==> config.mk <==
export PLATFORM = asap7
export DESIGN_NAME = rgb_led_arbiter
export DESIGN_NICKNAME = d
export VERILOG_FILES = /design/src/rtl/rgb_led_arbiter.sv
export SDC_FILE = /design/constraint.sdc
export NUM_CORES = 1
export LEC_CHECK = 0
export BUFFER_PORTS_ARGS = -buffer_cell BUFx2_ASAP7_75t_R
export CORE_AREA = 1 1 10.7 10.9
export CORNER = TC
export CTS_CLUSTER_DIAMETER = 50
export DETAILED_ROUTE_END_ITERATION = 8
export DIE_AREA = 0 0 11.7 11.9
export PLACE_DENSITY_LB_ADDON = 0.15
export REMOVE_ABC_BUFFERS = 1
export SETUP_SLACK_MARGIN = 20.0
export SYNTH_ARGS = -nofsm -noshare
export SYNTH_HDL_FRONTEND = slang
export SYNTH_SLANG_ARGS = --single-unit
==> constraint.sdc <==
# times in ps, capacitances in fF
create_clock -name clk -period 340 [get_ports clk]
set_input_delay 34 -clock clk [delete_from_list [all_inputs] [get_ports clk]]
set_output_delay 34 -clock clk [all_outputs]
set_load 2 [all_outputs]
==> src/rtl/rgb_led_arbiter.sv <==
`timescale 1ns/1ps
// Fixed-priority owner of the single active-low RGB LED with minimum visible hold and optional blink.
// req->grant/LED latency is one clk; grant, busy and LEDs all come straight from registers.
module rgb_led_arbiter #(
  parameter int CLK_HZ        = 12_000_000,
  parameter int NUM_REQ       = 4,
  parameter int MIN_HOLD_MS   = 100,
  parameter int BLINK_HALF_MS = 250
) (
  input  logic                   clk,
  input  logic                   rst_n,
  input  logic [NUM_REQ-1:0]     req,
  input  logic [3*NUM_REQ-1:0]   color,
  input  logic [NUM_REQ-1:0]     blink,
  output logic [NUM_REQ-1:0]     grant,
  output logic                   busy,
  output logic                   LED_R,
  output logic                   LED_G,
  output logic                   LED_B
);

  localparam int DIV    = CLK_HZ / 1000;
  localparam int PRE_W  = (DIV > 1) ? $clog2(DIV) : 1;
  localparam int HOLD_W = (MIN_HOLD_MS > 0) ? $clog2(MIN_HOLD_MS + 1) : 1;
  localparam int PH_W   = $clog2(BLINK_HALF_MS + 1);
  localparam int IDX_W  = (NUM_REQ > 1) ? $clog2(NUM_REQ) : 1;

  localparam logic [PRE_W-1:0]   PRE_MAX   = PRE_W'(DIV - 1);
  localparam logic [PRE_W-1:0]   PRE_ONE   = PRE_W'(1);
  localparam logic [HOLD_W-1:0]  HOLD_INIT = HOLD_W'(MIN_HOLD_MS);
  localparam logic [HOLD_W-1:0]  HOLD_ONE  = HOLD_W'(1);
  localparam logic [PH_W-1:0]    PH_INIT   = PH_W'(BLINK_HALF_MS);
  localparam logic [PH_W-1:0]    PH_ONE    = PH_W'(1);
  localparam logic [NUM_REQ-1:0] OH_ZERO   = NUM_REQ'(1);

  typedef enum logic {S_IDLE = 1'b0, S_SHOW = 1'b1} state_t;

  state_t               r_state;
  logic [PRE_W-1:0]     r_pre;
  logic [NUM_REQ-1:0]   r_grant;
  logic                 r_busy;
  logic [2:0]           r_col;
  logic                 r_blk;
  logic [HOLD_W-1:0]    r_hold;
  logic                 r_phase;
  logic [PH_W-1:0]      r_phase_cnt;
  logic [2:0]           r_led;

  logic                 w_tick;
  logic                 w_any;
  logic [IDX_W-1:0]     w_win_idx;
  logic [NUM_REQ-1:0]   w_win;
  logic [2:0]           w_win_col;
  logic                 w_win_blk;
  logic                 w_load;
  logic                 w_release;

  function automatic logic [2:0] f_led(input logic on, input logic [2:0] col);
    return ~({3{on}} & col);
  endfunction

  assign w_tick = (r_pre == PRE_MAX);

  always_ff @(posedge clk or negedge rst_n) begin
    if (!rst_n) begin
      r_pre <= '0;
    end else if (w_tick) begin
      r_pre <= '0;
    end else begin
      r_pre <= r_pre + PRE_ONE;
    end
  end

  // Descending scan so the lowest requesting index is the last one written.
  always_comb begin
    w_any     = 1'b0;
    w_win_idx = '0;
    for (int i = NUM_REQ - 1; i >= 0; i--) begin
      if (req[i]) begin
        w_any     = 1'b1;
        w_win_idx = IDX_W'(i);
      end
    end
    w_win     = w_any ? (OH_ZERO << w_win_idx) : '0;
    w_win_col = color[3*w_win_idx +: 3];
    w_win_blk = blink[w_win_idx];
  end

  // In release phase the owner stays exactly when it is still the winner.
  always_comb begin
    w_load    = 1'b0;
    w_release = 1'b0;
    if (r_state == S_IDLE) begin
      w_load = w_any;
    end else if (r_hold == '0) begin
      w_load    = w_any && (w_win != r_grant);
      w_release = !w_any;
    end
  end

  always_ff @(posedge clk or negedge rst_n) begin
    if (!rst_n) begin
      r_state     <= S_IDLE;
      r_grant     <= '0;
      r_busy      <= 1'b0;
      r_col       <= '0;
      r_blk       <= 1'b0;
      r_hold      <= '0;
      r_phase     <= 1'b1;
      r_phase_cnt <= '0;
      r_led       <= 3'b111;
    end else if (w_load) begin
      r_state     <= S_SHOW;
      r_grant     <= w_win;
      r_busy      <= 1'b1;
      r_col       <= w_win_col;
      r_blk       <= w_win_blk;
      r_hold      <= HOLD_INIT;
      r_phase     <= 1'b1;
      r_phase_cnt <= PH_INIT;
      r_led       <= f_led(1'b1, w_win_col);
    end else if (w_release) begin
      r_state <= S_IDLE;
      r_grant <= '0;
      r_busy  <= 1'b0;
      r_led   <= 3'b111;
    end else if (r_state == S_SHOW && w_tick) begin
      if (r_hold != '0) begin
        r_hold <= r_hold - HOLD_ONE;
      end
      if (r_blk) begin
        if (r_phase_cnt <= PH_ONE) begin
          r_phase     <= ~r_phase;
          r_phase_cnt <= PH_INIT;
          r_led       <= f_led(~r_phase, r_col);
        end else begin
          r_phase_cnt <= r_phase_cnt - PH_ONE;
        end
      end
    end
  end

  assign grant = r_grant;
  assign busy  = r_busy;
  assign LED_R = r_led[2];
  assign LED_G = r_led[1];
  assign LED_B = r_led[0];

endmodule

; Yosys cells after proc, flatten, opt, wreduce, memory -nomap -nowiden
; Index checks and enable logic that the tools add are counted.
[totals]
regBits = 42
in_bits = 22
wordCells = 80
[classes]
add_sub_neg = 3
mul = 1
magnitude_cmp = 2
eq_ne = 3
shifts = 2
mux = 39
bitwise_logic = 4
reduce_logical = 17
[op_table]
columns = op, count
row1 = $mux 8, 5
row2 = $mux 7, 4
row3 = $mux 1, 16
row4 = $mux 3, 5
row5 = $add 14x1->14 const B, 1
row6 = $eq 14x14->1 const B, 1
row7 = $mux 14, 1
row8 = $mux 4, 3
row9 = $shiftx 12x5->3, 1
row10 = $reduce_bool 2->1, 5
row11 = $reduce_and 3->1, 3
row12 = $reduce_bool 3->1, 3
row13 = $le 8x1->1 const B, 1
row14 = $mux 2, 4
row15 = $sub 8x1->8 const B, 1
row16 = $logic_not 7->1, 1
row17 = $reduce_bool 7->1, 1
row18 = $sub 7x1->7 const B, 1
row19 = $not 3->3, 2
row20 = $mul 2x2->4 const A, 1
row21 = $ne 4x4->1, 1
row22 = $reduce_and 4->1, 1
row23 = $shl 1x2->4 const A, 1
row24 = $and 3x3->3, 1
row25 = other kinds (6), 7

; Depth between registers and ports, before layout
; Gate-level depths: netlist of run 1.
[logic_depth]
ltp_word = 12
ltp_mapped = 8

; Worst setup path after synthesis of run 1
; No wires, ideal clock.
[synth_timing]
kind = reg2reg
from = register r_pre[0]
to = register r_pre[13]
arrival_time_ps = 305.9
required_ps = 319.8
slack_ps = 13.9
path_stages_with_launch = 7
synth_period_minus_slack_ps = 326.1
cell_sequence = DFFASRHQNx1 OR5x1 OR5x1 OR3x1 OR2x2 OAI21x1 AND3x2
[synth_between]
elab_chain_cells = 2
elab_cells_between_ends = 3
classes_between = 1 x add/sub / 1 x eq/ne / 1 x mux
[synth_lines]
columns = item, line
row1 = start: declaration, 39  ; logic [PRE_W-1:0] r_pre;
row2 = start signal: assignment, 70  ; r_pre <= r_pre + PRE_ONE;
row3 = $add 14x1->14 or $eq 14x14->1 (tied branches), "70, 62"
row4 = $mux 14 (*), 67  ; end else if (w_tick) begin
; Every way passes the cells marked *; elsewhere a longest branch is shown, timed or not.
; A chain may end at the register's enable or synchronous reset.

; Worst setup path after layout of run 1
[layout_timing]
from = register r_pre[2]
to = register r_phase_cnt[2]
[layout_between]
elab_chain_cells = 4
[layout_lines]
columns = item, line
row1 = $eq 14x14->1, 62  ; assign w_tick = (r_pre == PRE_MAX);
row2 = $logic_and 1x1->1, 127  ; end else if (r_state == S_SHOW && w_tick) begin
row3 = $reduce_bool 2->1 (no source line), n/a
row4 = $reduce_and 3->1 (no source line), n/a
row5 = end signal: assignment, 137  ; r_phase_cnt <= r_phase_cnt - PH_ONE;
row6 = end: declaration, 46  ; logic [PH_W-1:0] r_phase_cnt;
; Every way passes these cells.

==> results of run 1 <==
## synthesized netlist by cell type (all sizes together), types with 3 or more instances
library cell	instances	share of area [%]
INV	29	3.5
OR3	5	1.2
AND2	8	2.0
AOI221	8	4.6
AO21	14	3.4
OA211	4	1.3
OR4	3	0.85
XOR2	6	2.7
NOR2	10	2.4
AO221	5	2.0
OR5	3	0.98
OAI21	3	0.98
AOI21	5	1.6
AO32	3	0.98
OA21	4	1.1
AND5	3	0.98
DFFASRHQN	42	44
XNOR2	7	3.1
AND3	28	6.9
BUF	7	1.5
NAND2	15	3.7
OR2	10	2.4
AND4	17	4.9
## worst register-to-register path: cells and delay by family, from the launching register on
kind                   cells  stage delay, ps
AOI/OAI and AO/OA          1              29
buffers and inverters      2              35
and+or+nand+nor            4             166
DFF                        1              68
## metal layers
metal / up-vias / wire (um)
M1: 1010 / -
M2: 1470 / 274
M3: 95 / 330
M4: 30 / 41
M5: 0 / 24
M6: 0 / 0
M7: - / 0
## area by class of cell
cell class	count	area share (%)
Multi-Input combinational cell	166	41.68
Sequential cell	42	36.64
Timing Repair Buffer	46	8.356
Tap cell	72	4.832
Tie cell	42	4.228
Inverter	29	2.919
Clock buffer	7	1.174
Clock inverter	1	0.1678
## cells in the final DEF (no fill, tap or decap), drive strengths merged, types with 8 or more instances in the layout
cell	count
AND2	8
AND3	28
AND4	17
AO21	14
AOI221	8
BUF	53
DFFASRHQN	42
INV	30
NAND2	15
NOR2	10
OR2	10
TIEHI	42
## cell families after synthesis
logic type	Yosys count	synth area share (%)
AOI/OAI and AO/OA	49	17.52
DFF	42	44.39
buffers and inverters	36	5.000
and+or+nand+nor	104	27.15
xor gates and xnor gates	13	5.813
other	1	0.1220
## flip-flops by register name, indices dropped and copies added (netlist names)
register	flops
r_phase	1
grant	4
r_col	3
r_phase_cnt	8
r_pre	14
r_blk	1
busy	1
r_hold	7
r_led	3
## per-stage QoR
stage | utilization (%) | instance area (sq um)
after floorplan | - | 37.14
after global placement | 45.19 | 42.46
after detailed placement | 45.19 | 42.46
after CTS | 45.98 | 43.20
after global routing | 46.24 | 43.45
final | 46.24 | 43.45
## what timing repair did
item                                    4_1_cts  5_1_grt
setup buffers                                 1        2
hold buffers                                  1        1
pin swaps                                     0        1
endpoints found under the hold margin         1        1
endpoints found under the setup margin        1        1
## worst max-delay path by stage
| stage | slack, ps | cells after the start | from | end |
|---|---|---|---|---|
| 2_1_floorplan | -13 | 6 | r_hold[0]$_DFFE_PN0P_ | r_phase_cnt[1]$_DFFE_PN0P_ |
| 3_3_place_gp | 25 | 6 | r_pre[3]$_DFF_PN0_ | r_pre[13]$_DFF_PN0_ |
| 3_5_place_dp | 21 | 6 | r_pre[3]$_DFF_PN0_ | r_pre[13]$_DFF_PN0_ |
| 4_1_cts | 23 | 6 | r_pre[0]$_DFF_PN0_ | r_pre[13]$_DFF_PN0_ |
| 5_1_grt | 21 | 5 | r_hold[1]$_DFFE_PN0P_ | r_phase_cnt[2]$_DFFE_PN0P_ |
| 6_report | 27 | 7 | r_pre[2]$_DFF_PN0_ | r_phase_cnt[2]$_DFFE_PN0P_ |
## power groups by stage
stage	clock, W	sequential, W	combinational (W)
floorplan	0	0.000114	0.0000208
global placement	0	0.000114	0.0000330
detailed placement	0	0.000114	0.0000332
CTS	0.0000713	0.000110	0.0000334
global route	0.0000756	0.000110	0.0000359
finish	0.0000687	0.000110	0.0000334
==> reports/metrics.csv, run 1 <==
metric,value,unit
final slew viol count,0,
"Seq/Total Area, Yosys",44.39,%
worst reg2reg startpoint,r_pre[2]$_DFF_PN0_,
Crit path max-delay family,simple AND/OR/NAND/NOR gates,
Hold Path Class,primary input to register,
top_reg_cell synth,DFFASRHQNx1,
reg-to-reg setup timing slack,27,ps
Avg Synthesized Cell Area,0.1464,sq um
Crit. End Element,register,
DRT Pass-1 Iters,3,
Tmin final,312.5,ps
M3 usage in global routing,11.82,%
RSZ-0062 raised after global routing,false,
CP Data Required Time,379,ps
number of fill cells in the layout,511,
# resized after CTS,0,
via density per instance,6.432,
vias in the first global route,2472,
setup TNS,0,ps
DRC,0,
multi-input logic area,18.11,sq um
Syn Std Cell Area,35.87,sq um
Antenna diodes,0,
CTS tree,built,
worst-case reg-to-reg path depth,7,
final hold violation count,0,
Worst Hold Path EP,grant[1]$_DFFE_PN0P_,
run status,finished clean,
core area,93.95,sq um
Synth Warn #,1,
setup violators final,0,
Psw,0.00006839,W
clock buffer count from CTS,5,
clock tree root driver cell,BUFx2,
Initial DRC Count,81,
Finished Layout Cells,405,
worst min-delay path startpoint,req[1],
# Max-Cap Violations,0,
Worst slew margin,37.79,%
Worst setup SP type,register,
skew final,5.832,ps
Port Buffer Count,29,
total grt overflow,0,
Placement Setup Slack,21.16,ps
slowest library cell on the worst path,DFFASRHQNx1,
critical-path cell list,BUFx3 > OR4x1 > INVx1 > AND5x1 > AND4x1 > AND2x2 > AO221x1,
GRT Util Overall,6.039,%
crit path kind,register to register,
share of cells above drive strength 1,29.13,%
M4 Track Usage GR,1.764,%
Routed WL,670,um
busiest grt layer,M2,
Least-Margin Pin Slew,199.1,ps
combinational share of power,15.7,%
cell count after synthesis,245,
Rows,36,
Die H,11.90,um
Worst Path Buf+Inv,2,
M2 global-route usage,14.36,%
per-cell routed wire length,1.654,um
clock latency on the worst-skew pair,55,ps
placer congestion estimate,0.5341,
crit-path max FO,6,
Detailed Place HPWL,499.8,um
RR Endpoint,r_phase_cnt[2]$_DFFE_PN0P_,
Internal Dissipation,0.0001439,W
Flop pwr share,51.9,%
"CTS clk-pin slew, worst paths",37,ps
P per Cell Area,4887,nW/um^2
first-pass GRT wire length,1.092,mm
Layout Area Growth over Synthesis,21.14,%
WHS,4.766,ps
maximum vdd drop,0.001959,V
cell count after placement,392,
CTS H-tree lvls,2,
Final period util,91.91,%
nets@finish,354,
DIE AREA,139.2,sq um
Leakage Power,32.44,nW
largest net degree at the start of global routing,43,
switching share of power,32.21,%
Power Total,0.0002124,W
crit path DAT,351,ps
initial core utilization,38.18,%
Fmax achieved,3.200,GHz
Unique masters post-synth,32,
final worst setup slack,27.49,ps
clock share of power,32.4,%
# clock sinks,42,
post-synthesis register bit count,42,
Sequential Area,15.92,sq um
DRT antenna net count,0,
IO Count,30,
CTS Buffer Depth,2,
ys async rst share,100.0,%
crit-path max cell delay,68,ps
hold path depth,2,
die width,11.70,um
DR vias,2605,
Power figures use the tool's default switching activity.
==> inputs of run 2 (changes only) <==
--- a/config.mk
+++ b/config.mk
@@ -6,11 +6,12 @@
 export NUM_CORES = 1
 export LEC_CHECK = 0
 export BUFFER_PORTS_ARGS = -buffer_cell BUFx2_ASAP7_75t_R
-export CORE_AREA = 1 1 10.7 10.9
+export CORE_AREA = 1 1 10.3 11.4
 export CORNER = TC
 export CTS_CLUSTER_DIAMETER = 50
 export DETAILED_ROUTE_END_ITERATION = 8
-export DIE_AREA = 0 0 11.7 11.9
+export DIE_AREA = 0 0 11.3 12.4
+export GPL_TIMING_DRIVEN = 1
 export PLACE_DENSITY_LB_ADDON = 0.15
 export REMOVE_ABC_BUFFERS = 1
 export SETUP_SLACK_MARGIN = 20.0
==> constraint.sdc (replaced) <==
# times in ps, capacitances in fF
create_clock -name clk -period 330 [get_ports clk]
set_input_delay 33 -clock clk [delete_from_list [all_inputs] [get_ports clk]]
set_output_delay 33 -clock clk [all_outputs]
set_load 2 [all_outputs]
==> reports/metrics.csv, run 2 (synthesis gave the netlist of run 1 again) <==
metric,value,unit,change
Finished Layout Cells,413,,was 405
Worst setup SP type,register,,unchanged
CTS H-tree lvls,2,,unchanged
crit path DAT,346,ps,was 351 ps
Hold Path Class,primary input to register,,unchanged
per-cell routed wire length,1.591,um,was 1.654 um
Worst slew margin,39.68,%,was 37.79%
setup violators final,0,,unchanged
share of cells above drive strength 1,30.86,%,was 29.13%
# Max-Cap Violations,0,,unchanged
Die H,12.40,um,was 11.90 um
placer congestion estimate,0.5204,,was 0.5341
run status,finished clean,,unchanged
maximum vdd drop,0.001891,V,was 0.001959 V
DRT antenna net count,0,,unchanged
Largest regs,"r_pre: 14 flops, r_phase_cnt: 8 flops, r_hold: 7 flops",,unchanged
GRT Util Overall,5.891,%,was 6.039%
CTS Buffer Depth,2,,unchanged
crit-path max FO,4,,was 6
hold path depth,2,,unchanged
number of fill cells in the layout,511,,unchanged
nets@finish,358,,was 354
Port Buffer Count,29,,unchanged
clock buffer count from CTS,5,,unchanged
Biggest register,r_pre,,unchanged
die width,11.30,um,was 11.70 um
Worst Hold Path EP,grant[1]$_DFFE_PN0P_,,unchanged
final hold violation count,0,,unchanged
skew final,6.133,ps,was 5.832 ps
RR Endpoint,r_pre[13]$_DFF_PN0_,,was r_phase_cnt[2]$_DFFE_PN0P_
largest net degree at the start of global routing,43,,unchanged
most frequent cells in the layout,"DFFASRHQNx1, TIEHIx1, BUFx2",,unchanged
Routed WL,657,um,was 670 um
P per Cell Area,5129,nW/um^2,was 4887 nW/um^2
final slew viol count,0,,unchanged
cell count after placement,397,,was 392
first-pass GRT wire length,1.072,mm,was 1.092 mm
crit path kind,register to register,,unchanged
via density per instance,6.351,,was 6.432
Detailed Place HPWL,497.4,um,was 499.8 um
CTS tree,built,,unchanged
Antenna diodes,0,,unchanged
Crit. End Element,register,,unchanged
Tmin final,306.7,ps,was 312.5 ps
worst-case reg-to-reg path depth,6,,was 7
Least-Margin Pin Slew,193.0,ps,was 199.1 ps
worst min-delay path startpoint,req[1],,unchanged
CP Data Required Time,369,ps,was 379 ps
Initial DRC Count,54,,was 81
# clock sinks,42,,unchanged
initial core utilization,37.86,%,was 38.18%
RSZ-0062 raised after global routing,false,,unchanged
Layout Area Growth over Synthesis,22.84,%,was 21.14%
clock tree root driver cell,BUFx2,,unchanged
IO Count,30,,unchanged
Rows,38,,was 36
worst reg2reg startpoint,r_pre[0]$_DFF_PN0_,,was r_pre[2]$_DFF_PN0_
DRT Pass-1 Iters,2,,was 3
Final period util,92.95,%,was 91.91%
Leakage Power,33.54,nW,was 32.44 nW
Fmax achieved,3.260,GHz,was 3.200 GHz
core area,94.74,sq um,was 93.95 sq um
clock latency on the worst-skew pair,56,ps,was 55 ps
DIE AREA,140.1,sq um,was 139.2 sq um
DRC,0,,unchanged
max reg flops,14,,unchanged
vias in the first global route,2487,,"was 2,472"
Power Total,0.0002260,W,was 0.0002124 W
reg-to-reg setup timing slack,23,ps,was 27 ps
total grt overflow,0,,unchanged
DR vias,2623,,"was 2,605"
"CTS clk-pin slew, worst paths",38,ps,was 37 ps
==> run 2: critical path: stages, from the launching register on <==
cell and delay [ps]:
DFFASRHQNx1 67, OR5x1 58, OR5x1 56, OR3x1 36, OR2x2 31, OAI21x1 13, AND3x2 29
==> run 2: worst max path at each step <==
stage	startpoint	endpoint	slack, ps	cells after the start
after floorplan	r_hold[0]$_DFFE_PN0P_	r_phase_cnt[1]$_DFFE_PN0P_	-23	6
after detailed placement	r_pre[1]$_DFF_PN0_	r_pre[13]$_DFF_PN0_	13	6
final	r_pre[0]$_DFF_PN0_	r_pre[13]$_DFF_PN0_	23	6
after global placement	r_pre[1]$_DFF_PN0_	r_pre[13]$_DFF_PN0_	15	6
after CTS	r_pre[2]$_DFF_PN0_	r_phase_cnt[2]$_DFFE_PN0P_	21	7
after global routing	r_pre[3]$_DFF_PN0_	r_pre[13]$_DFF_PN0_	19	6
==> run 2: layout make-up <==
type	instances	area [sq um]	share of cell area, %
clock buffers	6	0.5395	1.224
clock inverters	2	0.1458	0.3309
inverters	29	1.268	2.879
multi-input cells	166	18.21	41.33
flip-flops and latches	42	15.92	36.14
well taps	76	2.216	5.030
tie cells	42	1.837	4.169
repair buffers	50	3.922	8.901
==> run 2: per-layer routing <==
layer  track usage (%)  wire [um]  vias to the layer above  part of all wire, %
M1                   -          -                     1018                    -
M5               1.660         25                        0                  3.8
M6                   0          0                        0                    0
M7                   0          0                        -                    0
M3               12.51        344                      104                   52
M4               1.406         35                       34                  5.3
M2               13.15        251                     1467                   38
==> run 2: repair_timing <==
item                       in CTS  in global routing
setup buffers                   1                  5
hold buffers                    1                  1
gates resized for setup         1                  3
setup endpoints to repair      15                 11
hold endpoints to repair        1                  1
pin swaps                       1                  3
==> run 2: metrics by stage <==
| step | worst slack [ps] | TNS, ps | cell area (sq um) | util, % | hold WS (ps) |
|---|---|---|---|---|---|
| after floorplan | -22.74 | -172.3 | 37.14 | - | 6.332 |
| after global placement | 14.80 | 0 | 42.60 | 44.97 | 61.41 |
| after global routing | 18.52 | 0 | 44.06 | 46.51 | 1.150 |
| final | 23.27 | 0 | 44.06 | 46.51 | 4.129 |
| after CTS | 20.73 | 0 | 43.46 | 45.88 | 0.03937 |
| after detailed placement | 12.87 | 0 | 42.60 | 44.97 | 62.12 |
==> run 2: power by group <==
part,leakage [nW],switching (W),internal [W],total [W]
clock network,0.733,0.0000500,0.0000281,0.0000782
logic,25.6,0.0000197,0.0000146,0.0000344
registers,7.20,0.00000246,0.000111,0.000113
==> inputs of run 3 (changes only) <==
--- a/config.mk
+++ b/config.mk
@@ -5,12 +5,11 @@
 export SDC_FILE = /design/constraint.sdc
 export NUM_CORES = 1
 export LEC_CHECK = 0
-export BUFFER_PORTS_ARGS = -buffer_cell BUFx2_ASAP7_75t_R
 export CORE_AREA = 1 1 10.3 11.4
 export CORNER = TC
-export CTS_CLUSTER_DIAMETER = 50
 export DETAILED_ROUTE_END_ITERATION = 8
 export DIE_AREA = 0 0 11.3 12.4
+export DONT_BUFFER_PORTS = 1
 export GPL_TIMING_DRIVEN = 1
 export PLACE_DENSITY_LB_ADDON = 0.15
 export REMOVE_ABC_BUFFERS = 1
@@ -18,3 +17,4 @@
 export SYNTH_ARGS = -nofsm -noshare
 export SYNTH_HDL_FRONTEND = slang
 export SYNTH_SLANG_ARGS = --single-unit
+export TNS_END_PERCENT = 5
==> reports/metrics.csv, run 3 (synthesis gave the netlist of run 1 again) <==
metric,value,unit,change
skew final,5.824,ps,was 6.133 ps
"CTS clk-pin slew, worst paths",35,ps,was 38 ps
vias in the first global route,2427,,"was 2,487"
Hold Path Class,primary input to register,,unchanged
Biggest register,r_pre,,unchanged
P per Cell Area,5449,nW/um^2,was 5129 nW/um^2
hold path depth,3,,was 2
DR vias,2540,,"was 2,623"
nets@finish,331,,was 358
clock buffer count from CTS,5,,unchanged
DRC,0,,unchanged
CTS tree,built,,unchanged
initial core utilization,37.86,%,unchanged
IO Count,30,,unchanged
Port Buffer Count,0,,was 29
Die H,12.40,um,unchanged
Largest regs,"r_pre: 14 flops, r_phase_cnt: 8 flops, r_hold: 7 flops",,unchanged
via density per instance,6.580,,was 6.351
# Max-Cap Violations,0,,unchanged
worst min-delay path startpoint,req[2],,was req[1]
Finished Layout Cells,386,,was 413
DRT Pass-1 Iters,3,,was 2
Crit. End Element,register,,unchanged
CP most frequent cell,OR5x1,,unchanged
CTS Buffer Depth,2,,unchanged
run status,finished clean,,unchanged
CP Data Required Time,369,ps,about the same
Final period util,94.13,%,was 92.95%
slowest library cell on the worst path,DFFASRHQNx1,,unchanged
reg-to-reg setup timing slack,19,ps,was 23 ps
maximum vdd drop,0.001791,V,was 0.001891 V
clock latency on the worst-skew pair,55,ps,was 56 ps
largest net degree at the start of global routing,43,,unchanged
RR Endpoint,r_pre[13]$_DFF_PN0_,,unchanged
Least-Margin Pin Slew,187.0,ps,was 193.0 ps
Fmax achieved,3.219,GHz,was 3.260 GHz
worst reg2reg startpoint,r_pre[0]$_DFF_PN0_,,unchanged
Worst slew margin,41.56,%,was 39.68%
Leakage Power,31.22,nW,was 33.54 nW
Tmin final,310.6,ps,was 306.7 ps
setup violators final,0,,unchanged
# clock sinks,42,,unchanged
crit-path max FO,4,,unchanged
RSZ-0062 raised after global routing,true,,was false
core area,94.74,sq um,unchanged
Worst setup SP type,register,,unchanged
placer congestion estimate,0.5368,,was 0.5204
post-layout util,44.48,%,was 46.51%
max reg flops,14,,unchanged
Rows,38,,unchanged
CTS H-tree lvls,2,,unchanged
cell count after placement,369,,was 397
GRT Util Overall,6.031,%,was 5.891%
DRT antenna net count,0,,unchanged
critical-path cell list,OR5x1 > OR5x1 > OR3x1 > OR2x2 > OAI21x1 > AND3x2,,unchanged
most frequent cells in the layout,"DFFASRHQNx1, TIEHIx1, INVx1",,"was DFFASRHQNx1, TIEHIx1, BUFx2"
share of cells above drive strength 1,24.19,%,was 30.86%
Detailed Place HPWL,488.6,um,was 497.4 um
final slew viol count,0,,unchanged
Layout Area Growth over Synthesis,17.48,%,was 22.84%
first-pass GRT wire length,1.083,mm,was 1.072 mm
clock tree root driver cell,BUFx2,,unchanged
final hold violation count,0,,unchanged
Worst Hold Path EP,grant[3]$_DFFE_PN0P_,,was grant[1]$_DFFE_PN0P_
crit path DAT,350,ps,was 346 ps
per-cell routed wire length,1.699,um,was 1.591 um
total grt overflow,0,,unchanged
worst-case reg-to-reg path depth,6,,unchanged
Initial DRC Count,84,,was 54
die width,11.30,um,unchanged
Routed WL,656,um,was 657 um
DIE AREA,140.1,sq um,unchanged
Antenna diodes,0,,unchanged
crit path kind,register to register,,unchanged
crit-path max cell delay,67,ps,about the same
run 3: cell count changes in the layout (fill, tap and decap cells not counted), sizes merged:
cell,previous run,this run
INV,31,29
BUF,56,31
run 3: worst max-delay path by stage:
| stage | startpoint | end | slack [ps] | cells past startpoint |
|---|---|---|---|---|
| 3_3_place_gp | r_pre[1]$_DFF_PN0_ | r_pre[13]$_DFF_PN0_ | 15 | 6 |
| 6_report | r_pre[0]$_DFF_PN0_ | r_pre[13]$_DFF_PN0_ | 19 | 6 |
| 3_5_place_dp | r_pre[1]$_DFF_PN0_ | r_pre[13]$_DFF_PN0_ | 11 | 6 |
| 2_1_floorplan | r_hold[0]$_DFFE_PN0P_ | r_phase_cnt[1]$_DFFE_PN0P_ | -23 | 6 |
| 5_1_grt | r_hold[1]$_DFFE_PN0P_ | r_phase_cnt[2]$_DFFE_PN0P_ | 10 | 5 |
| 4_1_cts | r_pre[0]$_DFF_PN0_ | r_hold[3]$_DFFE_PN0P_ | 17 | 6 |
run 3: where the power goes:
| group | switching, W | internal, W |
|---|---|---|
| clock | 0.0000468 | 0.0000411 |
| sequential | 0.00000252 | 0.000111 |
| combinational | 0.0000177 | 0.0000104 |
run 3: layer usage:
| layer | GRT usage, % | vias to the layer above | routed length [um] |
|---|---|---|---|
| M7 | 0 | - | 0 |
| M6 | 0 | 0 | 0 |
| M5 | 1.811 | 0 | 36 |
| M4 | 1.494 | 36 | 33 |
| M3 | 12.55 | 112 | 331 |
| M2 | 13.62 | 1428 | 254 |
| M1 | - | 964 | - |
run 3: critical path, delay by kind of cell, from the launching register on:
kind	cells	cell delay, ps
compound gates	1	14
flops	1	67
simple gates	5	214
run 3: through the flow:
step / setup TNS, ps / hold slack [ps] / power [W] / setup WS (ps) / area, sq um
finish: 0 / 6.914 / 0.0002296 / 19.38 / 42.14
CTS: 0 / 4.008 / 0.0002321 / 16.88 / 42.12
floorplan: -172.3 / 6.332 / 0.0001385 / -22.74 / 37.14
global placement: 0 / 13.17 / 0.0001408 / 14.67 / 40.63
detailed placement: 0 / 13.22 / 0.0001409 / 11.26 / 40.63
global route: 0 / 2.432 / 0.0002387 / 9.727 / 42.14
run 3: area by class of cell:
| class | instances | area [sq um] |
|---|---|---|
| fillers | 505 | 52.60 |
| multi-input cells | 166 | 18.12 |
| flip-flops and latches | 42 | 15.92 |
| well taps | 76 | 2.216 |
| repair buffers | 23 | 1.954 |
| tie cells | 42 | 1.837 |
| inverters | 29 | 1.268 |
| clock buffers | 8 | 0.8165 |
run 3: timing repair:
item / CTS / global route
cloned: 0 / 0
resized for setup: 0 / 1
endpoints found under the hold margin: 46 / 0
endpoints found under the setup margin: 16 / 17
setup buffers: 1 / 0
pin swaps: 1 / 0
hold buffers: 8 / 0
